<file path="config.mk">
export PLATFORM = asap7
export DESIGN_NAME = scroll_sched
export DESIGN_NICKNAME = d
export VERILOG_FILES = /design/src/rtl/game_pkg.sv /design/src/rtl/scroll_sched_tick_divider.sv /design/src/rtl/scroll_sched.sv
export SDC_FILE = /design/constraint.sdc
export NUM_CORES = 1
export LEC_CHECK = 0
export ABC_AREA = 1
export BUFFER_PORTS_ARGS = -buffer_cell BUFx4_ASAP7_75t_R
export CAP_MARGIN = 20
export CORE_ASPECT_RATIO = 0.75
export CORE_UTILIZATION = 62
export CORNER = BC
export CTS_CLUSTER_SIZE = 8
export DETAILED_ROUTE_END_ITERATION = 7
export HOLD_SLACK_MARGIN = 2.0
export PLACE_DENSITY = 0.86
export SYNTH_ARGS = -nofsm -noshare
export SYNTH_HDL_FRONTEND = slang
export SYNTH_SLANG_ARGS = --single-unit
</file>
<file path="constraint.sdc">
# times in ps, capacitances in fF
create_clock -name clk -period 310 [get_ports clk]
set_input_delay 46.5 -clock clk [delete_from_list [all_inputs] [get_ports clk]]
set_output_delay 46.5 -clock clk [all_outputs]
set_load 2 [all_outputs]
</file>
<file path="src/rtl/game_pkg.sv">
// Shared game-level encodings for the scroll scheduler and the pixel generators.
package game_pkg;

  typedef enum logic [1:0] {
    GAME_INIT  = 2'd0,
    GAME_START = 2'd1,
    GAME_END   = 2'd2,
    GAME_RESET = 2'd3
  } game_state_t;

  // Width of the background image, which is also the xpos reload value.
  localparam int unsigned BG_WIDTH_DEFAULT = 1187;

endpackage

</file>
<file path="src/rtl/scroll_sched_tick_divider.sv">
// Programmable-period tick divider: counts while enabled and flags the last
// cycle of each period. The period is captured only when the count reloads,
// so a period change never stretches or truncates a period already running.
module tick_divider #(
  parameter int W = 19
) (
  input  logic         clk,
  input  logic         rst,
  input  logic         en,
  input  logic [W-1:0] period,
  output logic         tick
);

  logic [W-1:0] div_cnt;
  logic [W-1:0] period_q;
  logic         wrap;

  assign wrap = (div_cnt == period_q - W'(1));
  assign tick = en && wrap;

  // Count while enabled; hold at zero and keep tracking period while disabled.
  always_ff @(posedge clk) begin
    if (rst) begin
      div_cnt  <= '0;
      period_q <= '0;
    end else if (!en || wrap) begin
      div_cnt  <= '0;
      period_q <= period;
    end else begin
      div_cnt  <= div_cnt + W'(1);
    end
  end

endmodule

</file>
<file path="src/rtl/scroll_sched.sv">
// Game-level sequencer: game_state FSM, scroll tick, background x position,
// score and speed level. Speed rises one level every LEVEL_STEPS scroll steps.
module scroll_sched
  import game_pkg::*;
#(
  parameter int unsigned TICK_DIV_INIT = 500000,
  parameter int unsigned TICK_DIV_MIN  = 150000,
  parameter int unsigned SPEED_STEP    = 25000,
  parameter int unsigned LEVEL_STEPS   = 512,
  parameter int unsigned RESET_HOLD    = 16,
  parameter int unsigned BG_WIDTH      = BG_WIDTH_DEFAULT
) (
  input  logic        clk,
  input  logic        rst,
  input  logic        start_btn,
  input  logic        collision,
  output logic [1:0]  game_state,
  output logic        scroll_tick,
  output logic [10:0] xpos,
  output logic [15:0] score,
  output logic [3:0]  level
);

  localparam int PER_W  = $clog2(TICK_DIV_INIT + 1);
  localparam int HOLD_W = (RESET_HOLD > 1) ? $clog2(RESET_HOLD) : 1;
  localparam int STEP_W = (LEVEL_STEPS > 1) ? $clog2(LEVEL_STEPS) : 1;

  localparam logic [HOLD_W-1:0] HOLD_LAST = HOLD_W'(RESET_HOLD - 1);
  localparam logic [STEP_W-1:0] STEP_LAST = STEP_W'(LEVEL_STEPS - 1);
  localparam logic [10:0]       XPOS_LOAD = 11'(BG_WIDTH);

  game_state_t       state;
  game_state_t       state_next;
  logic [HOLD_W-1:0] hold_cnt;
  logic [STEP_W-1:0] step_cnt;
  logic [PER_W-1:0]  period;
  logic              div_tick;
  logic              tick_fire;
  logic              run_clear;

  // Scroll period for a level: shrinks by SPEED_STEP per level without
  // wrapping below zero, then clamped to the fastest allowed period.
  function automatic logic [PER_W-1:0] calc_period(input logic [3:0] lvl);
    logic [31:0] red;
    logic [31:0] base;
    red  = 32'(lvl) * SPEED_STEP;
    base = (red >= TICK_DIV_INIT) ? 32'd0 : (TICK_DIV_INIT - red);
    if (base < TICK_DIV_MIN) base = TICK_DIV_MIN;
    return base[PER_W-1:0];
  endfunction

  assign period = calc_period(level);

  tick_divider #(
    .W(PER_W)
  ) u_div (
    .clk    (clk),
    .rst    (rst),
    .en     (state == GAME_START),
    .period (period),
    .tick   (div_tick)
  );

  // A collision on the cycle a step is due wins: the step is dropped.
  assign tick_fire = (state == GAME_START) && div_tick && !collision;
  assign run_clear = (state == GAME_END) && start_btn;

  // State register and RESET-hold counter.
  always_ff @(posedge clk) begin
    if (rst) begin
      state    <= GAME_INIT;
      hold_cnt <= '0;
    end else begin
      state    <= state_next;
      hold_cnt <= (state == GAME_RESET) ? hold_cnt + HOLD_W'(1) : '0;
    end
  end

  // Next-state logic; inputs that do not apply to a state are ignored there.
  always_comb begin
    state_next = state;
    case (state)
      GAME_INIT:  if (start_btn)              state_next = GAME_START;
      GAME_START: if (collision)              state_next = GAME_END;
      GAME_END:   if (start_btn)              state_next = GAME_RESET;
      GAME_RESET: if (hold_cnt == HOLD_LAST)  state_next = GAME_START;
      default:                                state_next = GAME_INIT;
    endcase
  end

  // Run-time registers: cleared on entry to RESET, advanced once per step.
  always_ff @(posedge clk) begin
    if (rst) begin
      scroll_tick <= 1'b0;
      xpos        <= XPOS_LOAD;
      score       <= '0;
      level       <= '0;
      step_cnt    <= '0;
    end else begin
      scroll_tick <= tick_fire;
      if (run_clear) begin
        xpos     <= XPOS_LOAD;
        score    <= '0;
        level    <= '0;
        step_cnt <= '0;
      end else if (tick_fire) begin
        xpos  <= (xpos == 11'd0) ? XPOS_LOAD : xpos - 11'd1;
        score <= (score == 16'hFFFF) ? score : score + 16'd1;
        if (step_cnt == STEP_LAST) begin
          step_cnt <= '0;
          level    <= (level == 4'hF) ? level : level + 4'd1;
        end else begin
          step_cnt <= step_cnt + STEP_W'(1);
        end
      end
    end
  end

  assign game_state = state;

endmodule

</file>
==> results of run 1 <==
==> sequential cells by signal, summed over array words and instances (netlist names) <==
| name | cells |
|---|---|
| u_div.div_cnt | 19 |
| score | 16 |
| u_div.period_q | 16 |
| xpos | 11 |
| step_cnt | 9 |
| hold_cnt | 4 |
| level | 4 |
| game_state | 2 |
| scroll_tick | 1 |
==> synthesized netlist by cell type, drive strengths merged <==
| cell type | n | area, sq um |
|---|---|---|
| OR2 | 4 | 0.350 |
| NAND3 | 36 | 6.04 |
| BUF | 24 | 2.35 |
| AND4 | 1 | 0.102 |
| OA211 | 8 | 0.933 |
| NOR2 | 65 | 6.04 |
| AOI221 | 1 | 0.204 |
| OR4 | 2 | 0.204 |
| INV | 91 | 4.14 |
| AND3 | 23 | 2.13 |
| DFFHQN | 82 | 23.9 |
| OAI21 | 41 | 4.78 |
| XNOR2 | 8 | 1.28 |
| AOI21 | 46 | 5.37 |
| NAND2 | 95 | 8.66 |
| AO21 | 21 | 1.84 |
| XOR2 | 60 | 9.64 |
| AOI211 | 2 | 0.350 |
| OR3 | 1 | 0.0875 |
| NOR3 | 10 | 2.13 |
| AND2 | 35 | 3.64 |
| OA21 | 7 | 0.714 |
==> layout make-up <==
| cell class | count | area, sq um |
|---|---|---|
| multi-input cells | 466 | 54.5 |
| fillers | 669 | 41.1 |
| flip-flops and latches | 82 | 23.9 |
| repair buffers | 58 | 5.82 |
| inverters | 91 | 4.14 |
| clock buffers | 14 | 2.46 |
| well taps | 74 | 2.16 |
| clock inverters | 2 | 0.190 |
==> through the flow <==
stage,power (uW),std cells,hold WS (ps)
detailed placement,751,770,40.3
floorplan,719,663,38.2
global route,1140,787,12.0
CTS,1110,786,13.3
global placement,746,770,39.8
finish,1110,787,15.5
==> report_power, final <==
group	switching, uW	internal [uW]	total, uW	leakage, uW
combinational	181	121	302	0.0484
clock	152	218	370	0.00238
sequential	17.0	419	436	0.0133
==> cells in the final DEF, fill, tap and decap left out, types with 2 or more instances in the layout <==
master / count
AND2x2: 25
INVx1: 85
OR4x1: 2
NOR3x1: 6
AND3x1: 22
DFFHQNx2: 2
NAND3x1: 34
INVx4: 2
BUFx3: 17
INVx2: 3
OR2x2: 4
BUFx6f: 3
NOR2x1: 59
NAND2x2: 6
NOR2x2: 6
BUFx4: 46
NAND2x1: 89
BUFx24: 3
DFFHQNx1: 80
NOR3x2: 4
XNOR2x2: 8
AND2x4: 10
AO21x1: 21
INVx3: 2
AOI211x1: 2
BUFx4f: 3
OAI21x1: 41
OA21x2: 7
NAND3x2: 2
AOI21x1: 46
XOR2x2: 59
OA211x2: 8
==> final timing paths <==
check                             startpoint                         endpoint  slack, ps  cells after the start
max           u_div.period_q[8]$_SDFFE_PP0P_   u_div.period_q[5]$_SDFFE_PP0P_         12                     14
min                                      rst       game_state[0]$_SDFFE_PP0P_         16                      2
max reg2reg   u_div.period_q[8]$_SDFFE_PP0P_   u_div.period_q[5]$_SDFFE_PP0P_         12                     14
min reg2reg  u_div.period_q[17]$_SDFFE_PP0P_  u_div.period_q[17]$_SDFFE_PP0P_         41                      1
==> metal layers <==
layer / share of wire [%] / wire, um
M2: 40 / 549
M7: 0 / 0
M5: 2.1 / 28
M3: 50 / 675
M6: 0 / 0
M4: 7.7 / 104
==> logic make-up after synthesis <==
| kind of cell | count (synthesis) | share of synthesized area (%) |
|---|---|---|
| AOI/OAI and AO/OA | 126 | 16.7 |
| and+or+nand+nor | 272 | 34.6 |
| buffers and inverters | 115 | 7.64 |
| DFF | 82 | 28.2 |
| xor gates and xnor gates | 68 | 12.9 |
==> timing repair <==
action	CTS	global route
gates resized for setup	0	3
setup buffers	0	1
endpoints found under the setup margin	0	4
==> impl_metrics.toml, run 1 <==
[cts]
clk_latency_ps = 49
cts_num_sinks = 82
cts_tree = "done"
numCtsBuffers = 9
clk_pin_slew_worst_paths_ps = 20
cts.htree.levels = 3
cts_buffer_depth = 2
holdBufCountCts = 0
root_buffer = "BUFx4"

[global_routing]
grt_use_m4_pct = 3.25
grt_pass1_wl_mm = 2.33
use_m3_pct = 18.5
grtUsageTotal_pct = 9.30
grt_busiest_layer = "M2"
grt_remaining_overflow = 0
grt_pass1_vias = 5160
grt_max_degree = 27
gr-usage-m2_pct = 21.6

[placement]
numPortBuffers = 37
dp_hpwl_mm = 1.05
placed_area_sq_um = 90.4
place_ws_ps = 15.6
gp_congestion = 0.569

[outcome]
outcome = "finished, final reports clean"

[timing]
min_period_ps = 298
setup_ws_ps = 12.4
slew_headroom_pct = 66.2
setup_viol = 0
post-route-period-util_pct = 96.0
worstMarginPinSlew_ps = 108
finalClockSkew_ps = 3.07
clock.fmax_mhz = 3360
slew_violations = 0
fin_setup_tns_ps = 0
rsz0062_at_grt = "no"
hold_violations = 0

[worst_setup_path]
critPathRequiredTime_ps = 350
crit_fanout = 16
critPathTopFamily = "simple AND/OR/NAND/NOR gates"
cp-start-kind = "flop"
cpMaxStageDelayCell = "DFFHQNx1"
crit_path_max_incr_delay_ps = 47
crit_top_cell = "NAND2x2"
cp-end-kind = "flop"
crit_buf_inv = 2
arrival_ps = 338
worstSetupPathType = "reg -> reg"
path_cells = "NAND2x1 -> NOR2x2 -> NAND2x2 -> NOR2x2 -> NAND2x1 -> OAI21x1 -> XOR2x2 -> INVx2 -> NOR2x1 -> NAND2x2 -> NAND2x2 -> BUFx3 -> AND2x2 -> NOR2x1"

[yosys]
netlist-cell-type-count = 36
syn_nets = 667
synth_area_sq_um = 84.9
ys_ff_latch = 82
synth.yosys.seq_area_share_pct = 28.2
synth-warning-count = 1
syn_inst = 663
postSynthAreaPerCell_sq_um = 0.128

[final_layout]
design_area_sq_um = 93.2
n_antenna_cell = 0
syn_to_final_growth_pct = 9.79
nNetsFinal = 712
utilization_pct = 69.4
drive_gt1_share_pct = 31.1

[drt]
wl_mm = 1.36
dr.pass1.iters = 4
ant_nets = 0
num_vias = 5322
drcViolationCount = 0
drtIter0Drc = 95
routed_via_density = 6.76
wl_per_cell_um = 1.72

[floorplan]
die_area_sq_um = 188
initial_core_util_pct = 63.2
io-pin-count = 38
core-area_sq_um = 134
die_width_um = 15.5
rows = 37
die_h_um = 12.1

[power_and_ir_drop]
static-leakage-power_uw = 0.0641
powerDensity_nw_per_um2 = 11900
irDropWorstVdd_mv = 4.28

[min_path]
min_path_type = "in -> reg"

[flow_run]
cap_viol_max_count = 0
(Power assumes the default switching activity.)
==> run 2: changes to the inputs <==
Settings changed: ABC_AREA 1 to default, BUFFER_PORTS_ARGS -buffer_cell BUFx4_ASAP7_75t_R to -buffer_cell BUFx2_ASAP7_75t_R, CORE_ASPECT_RATIO 0.75 to default, CORE_UTILIZATION 62 to 61, PLACE_DENSITY 0.86 to 0.85.
==> impl_metrics.toml, run 2 <==
[outcome]
outcome = "finished, final reports clean"

[cts]
cts_buffer_depth = 2
clk_pin_slew_worst_paths_ps = 28
post_cts.repair.setup_buffers = 0
cts_tree = "done"
root_buffer = "BUFx2"
cts_num_sinks = 82
numCtsBuffers = 9
clk_latency_ps = 48
holdBufCountCts = 0
cts.htree.levels = 3
cts-resized-gates = 0

[worst_setup_path]
critPathRequiredTime_ps = 347
cp-startpoint = "u_div.period_q[3]$_SDFFE_PP0P_"
rr_startpoint = "u_div.period_q[3]$_SDFFE_PP0P_"
worstSetupPathType = "reg -> reg"
crit_fanout = 19
cp-start-kind = "flop"
arrival_ps = 337
cp-end-kind = "flop"

[drt]
wl_mm = 1.14
wl_per_cell_um = 1.73
num_vias = 4709
drtIter0Drc = 116
drcViolationCount = 0
dr.pass1.iters = 3
ant_nets = 0
routed_via_density = 7.18

[placement]
numPortBuffers = 37
dp_hpwl_um = 877
gp_congestion = 0.555

[final_layout]
layout_commonest_cell = "DFFHQNx1"
top_register = "u_div.div_cnt"
nNetsFinal = 580
fillCellCount = 535
most-common-layout-cells = "82 x DFFHQNx1, 59 x AND3x1, 52 x NAND2x1"
n_antenna_cell = 0
drive_gt1_share_pct = 31.2
reg.largest.list = "u_div.div_cnt x19, score x16, u_div.period_q x16"
largest_reg_flops = 19
multiInputGateArea_sq_um = 38.4
regArea_sq_um = 23.9
syn_to_final_growth_pct = 9.52

[yosys]
netlist_top_cells_area = "DFFHQNx1 36%, AND3x1 7.9%, NAND2x1 6.8%"
ys_ff_latch = 82
synth_area_sq_um = 66.8
synth_largest_area_cell = "DFFHQNx1"
synth-warning-count = 1
async_flop_share_pct = 0
yosysTopAreaCellShare_pct = 35.8
postSynthAreaPerCell_sq_um = 0.126
synth_common_cells = "82 x DFFHQNx1, 60 x AND3x1, 52 x NAND2x1"
syn_inst = 530
netlist-cell-type-count = 33
synthFlopType = "DFFHQNx1"
synth.yosys.seq_area_share_pct = 35.8
syn_nets = 534
synthMostInstantiatedCell = "DFFHQNx1"

[global_routing]
grt_remaining_overflow = 0
grt_pass1_vias = 4484
grtUsageTotal_pct = 9.30
grt_max_degree = 21
grt_pass1_wl_mm = 1.90

[floorplan]
die_width_um = 12.5
die_area_sq_um = 155
initial_core_util_pct = 62.4
io-pin-count = 38
die_h_um = 12.5
core-area_sq_um = 107
rows = 38

[power_and_ir_drop]
power_frac_clock_pct = 30.8
p_int_uw = 536
powerDensity_nw_per_um2 = 9870
p_sw_uw = 186
static-leakage-power_uw = 0.0496
seq_power_share_pct = 56.7
power_frac_comb_pct = 12.5
switching_share_pct = 25.7
irDropWorstVdd_mv = 4.55
finalPower_uw = 722

[timing]
worstMarginPinSlew_ps = 106
clock.fmax_mhz = 3330
finalClockSkew_ps = 4.30
fin_setup_tns_ps = 0
min_period_ps = 300
post-route-period-util_pct = 96.7
setup_viol = 0
slew_violations = 0
rsz0062_at_grt = "no"
hold_violations = 0
slew_headroom_pct = 66.9

[min_path]
min_path_type = "in -> reg"
min-delay-start = "rst"

[flow_run]
cap_viol_max_count = 0
## run 2: cells by family (layout without fill, tap and decap cells)
family | count (synthesis) | in the layout | share of synthesized area, %
and+or+nand+nor | 234 | 234 | 32.4
AOI/OAI and AO/OA | 99 | 99 | 16.2
DFF | 82 | 82 | 35.8
buffers and inverters | 78 | 128 | 6.77
xor gates and xnor gates | 35 | 35 | 8.43
adders and majority gates | 2 | 2 | 0.393
## run 2: critical path: stages (launching register included)
cell      delay, ps
DFFHQNx1         46
AND3x2           27
AND5x1           37
XNOR2x2          24
AND4x1           24
AND4x2           31
BUFx4f           21
NAND3x1          10
BUFx6f           20
OR5x1            36
OAI21x1           7
## run 2: worst paths after layout
path | slack, ps | endpoint | cells past startpoint
worst max-delay path | 10 | level[2]$_SDFFE_PP0P_ | 10
worst min-delay path | 14 | u_div.period_q[16]$_SDFFE_PP0P_ | 2
worst max register to register | 10 | level[2]$_SDFFE_PP0P_ | 10
worst min register to register | 44 | u_div.period_q[18]$_SDFFE_PP0P_ | 1
## run 2: layout make-up
| cell class | instances | share of cell area, % |
|---|---|---|
| inverters | 51 | 3.05 |
| well taps | 76 | 3.03 |
| repair buffers | 62 | 6.88 |
| clock buffers | 14 | 1.79 |
| flip-flops and latches | 82 | 32.7 |
| clock inverters | 1 | 0.0997 |
| multi-input cells | 370 | 52.5 |
## run 2: routing by layer
layer,vias to the layer above,routed length (um),global-route usage (%)
M1,1917,-,-
M2,2543,422,19.6
M3,209,606,20.3
M4,40,65,1.78
M5,0,40,3.36
M6,0,0,0
M7,-,0,0
## run 2: power by group through the flow
stage	logic [uW]	registers, uW	clock network [uW]
2_1_floorplan	76.9	425	0
3_3_place_gp	88.2	425	0
3_5_place_dp	89.3	425	0
4_1_cts	89.7	409	225
5_1_grt	93.6	410	235
6_report	89.9	409	222
## run 2: stage by stage
| stage | hold WS (ps) | worst slack, ps | std cells | instance area (sq um) | utilization (%) |
|---|---|---|---|---|---|
| finish | 14.4 | 10.1 | 656 | 73.1 | 68.4 |
| global route | 13.3 | 1.58 | 656 | 73.1 | 68.4 |
| CTS | 13.9 | 11.8 | 656 | 73.1 | 68.4 |
| detailed placement | 43.2 | 13.8 | 641 | 71.7 | 67.1 |
| global placement | 42.6 | 17.2 | 641 | 71.7 | 67.1 |
| floorplan | 40.3 | 5.07 | 530 | 66.8 | - |
==> run 3: changes to the inputs <==
Settings changed: BUFFER_PORTS_ARGS -buffer_cell BUFx2_ASAP7_75t_R to -buffer_cell BUFx4_ASAP7_75t_R.
==> impl_metrics.toml, run 3 (synthesis results as in run 2) <==
[worst_setup_path]
cp-start-kind = "flop"
crit_fanout = 25
cp-startpoint = "u_div.period_q[3]$_SDFFE_PP0P_"
arrival_ps = 342
worstSetupPathType = "reg -> reg"
cpMaxStageDelayCell = "DFFHQNx1"
r2r-end = "score[4]$_SDFFE_PP0P_"
rr_worst_depth = 9
cp-end-kind = "flop"
reg2reg_slack_ps = 9
crit_path_max_incr_delay_ps = 46
critPathRequiredTime_ps = 350
crit_end = "score[4]$_SDFFE_PP0P_"
path_cells = "AND3x1 -> AND5x1 -> XNOR2x2 -> AND4x1 -> AND4x2 -> AND4x1 -> BUFx6f -> AO21x1 -> AND3x1"
rr_startpoint = "u_div.period_q[3]$_SDFFE_PP0P_"

[global_routing]
grtUsageTotal_pct = 9.71
grt_pass1_vias = 4412
grt_remaining_overflow = 0
grt_pass1_wl_mm = 1.95
grt_max_degree = 32

[cts]
post_cts.repair.setup_buffers = 0
clk_pin_slew_worst_paths_ps = 30
clk_latency_ps = 50
cts-resized-gates = 0
cts.htree.levels = 3
cts_tree = "done"
holdBufCountCts = 0
root_buffer = "BUFx2"
cts_buffer_depth = 2
numCtsBuffers = 9
cts_num_sinks = 82

[drt]
wl_per_cell_um = 1.81
num_vias = 4737
drtIter0Drc = 122
ant_nets = 0
drcViolationCount = 0
routed_via_density = 7.27
wl_mm = 1.18
dr.pass1.iters = 4

[final_layout]
layout_commonest_cell = "DFFHQNx1"
syn_to_final_growth_pct = 12.1
nNetsFinal = 575
most-common-layout-cells = "82 x DFFHQNx1, 60 x AND3x1, 52 x NAND2x1"
multiInputGateArea_sq_um = 38.3
utilization_pct = 70.0
regArea_sq_um = 23.9
largest_reg_flops = 19
fillCellCount = 531
stdcell_count = 652
drive_gt1_share_pct = 30.6
reg.largest.list = "u_div.div_cnt x19, score x16, u_div.period_q x16"
top_register = "u_div.div_cnt"
n_antenna_cell = 0

[timing]
slew_violations = 0
hold_violations = 0
min_period_ps = 301
slew_headroom_pct = 63.4
setup_ws_ps = 8.68
fin_setup_tns_ps = 0
clock.fmax_mhz = 3320
post-route-period-util_pct = 97.2
setup_viol = 0
rsz0062_at_grt = "no"
finalClockSkew_ps = 4.56
worstMarginPinSlew_ps = 117

[power_and_ir_drop]
p_int_uw = 648
seq_power_share_pct = 48.8
finalPower_uw = 841
static-leakage-power_uw = 0.0519
power_frac_clock_pct = 40.6
switching_share_pct = 22.9
power_frac_comb_pct = 10.7
irDropWorstVdd_mv = 12.0
powerDensity_nw_per_um2 = 11200
p_sw_uw = 193

[placement]
place_ws_ps = 9.21
gp_congestion = 0.553
dp_hpwl_um = 882
dp.cells = 636
numPortBuffers = 37

[floorplan]
core-area_sq_um = 107
io-pin-count = 38
rows = 38
initial_core_util_pct = 62.4
die_h_um = 12.5
die_area_sq_um = 155
die_width_um = 12.5

[flow_run]
cap_viol_max_count = 0

[outcome]
outcome = "finished, final reports clean"

[min_path]
min_path_type = "in -> reg"
run 3: power by group through the flow:
stage	clock, uW	sequential [uW]	combinational (uW)
floorplan	0	425	76.9
global placement	0	426	87.8
detailed placement	0	426	89.0
CTS	343	410	89.6
global route	357	411	93.2
finish	341	410	89.7
run 3: stage by stage:
stage	cell area, sq um	hold slack [ps]
after floorplan	66.8	40.3
after global routing	74.8	7.09
after CTS	74.8	9.61
final	74.8	11.3
after detailed placement	72.4	43.4
after global placement	72.4	42.5
run 3: worst min-delay path by stage:
stage	start	end	slack (ps)	cells past startpoint
finish	rst	u_div.period_q[16]$_SDFFE_PP0P_	11	2
global placement	u_div.period_q[18]$_SDFFE_PP0P_	u_div.period_q[18]$_SDFFE_PP0P_	43	1
global route	rst	u_div.period_q[15]$_SDFFE_PP0P_	7	2
detailed placement	u_div.period_q[18]$_SDFFE_PP0P_	u_div.period_q[18]$_SDFFE_PP0P_	43	1
CTS	rst	u_div.period_q[15]$_SDFFE_PP0P_	10	2
floorplan	u_div.period_q[18]$_SDFFE_PP0P_	u_div.period_q[18]$_SDFFE_PP0P_	40	1
run 3: critical path: cells and delay by family (launching register included):
kind / cells / cell delay (ps)
and+or+nand+nor: 6 / 173
DFF: 1 / 46
xor gates and xnor gates: 1 / 24
buffers and inverters: 1 / 21
AOI/OAI and AO/OA: 1 / 19
run 3: layout make-up:
class / count / share of cell area (%)
clock buffers: 16 / 3.23
inverters: 51 / 2.98
multi-input cells: 370 / 51.2
flip-flops and latches: 82 / 32.0
well taps: 76 / 2.96
repair buffers: 57 / 7.62
run 3: layer usage:
metal	GRT usage, %	vias to the layer above	routed length, um	part of all wire (%)
M7	0	-	0	0
M2	20.3	2576	435	37
M6	0	0	0	0
M4	3.32	43	79	6.7
M5	3.11	0	44	3.7
M3	20.5	210	620	52
M1	-	1908	-	-
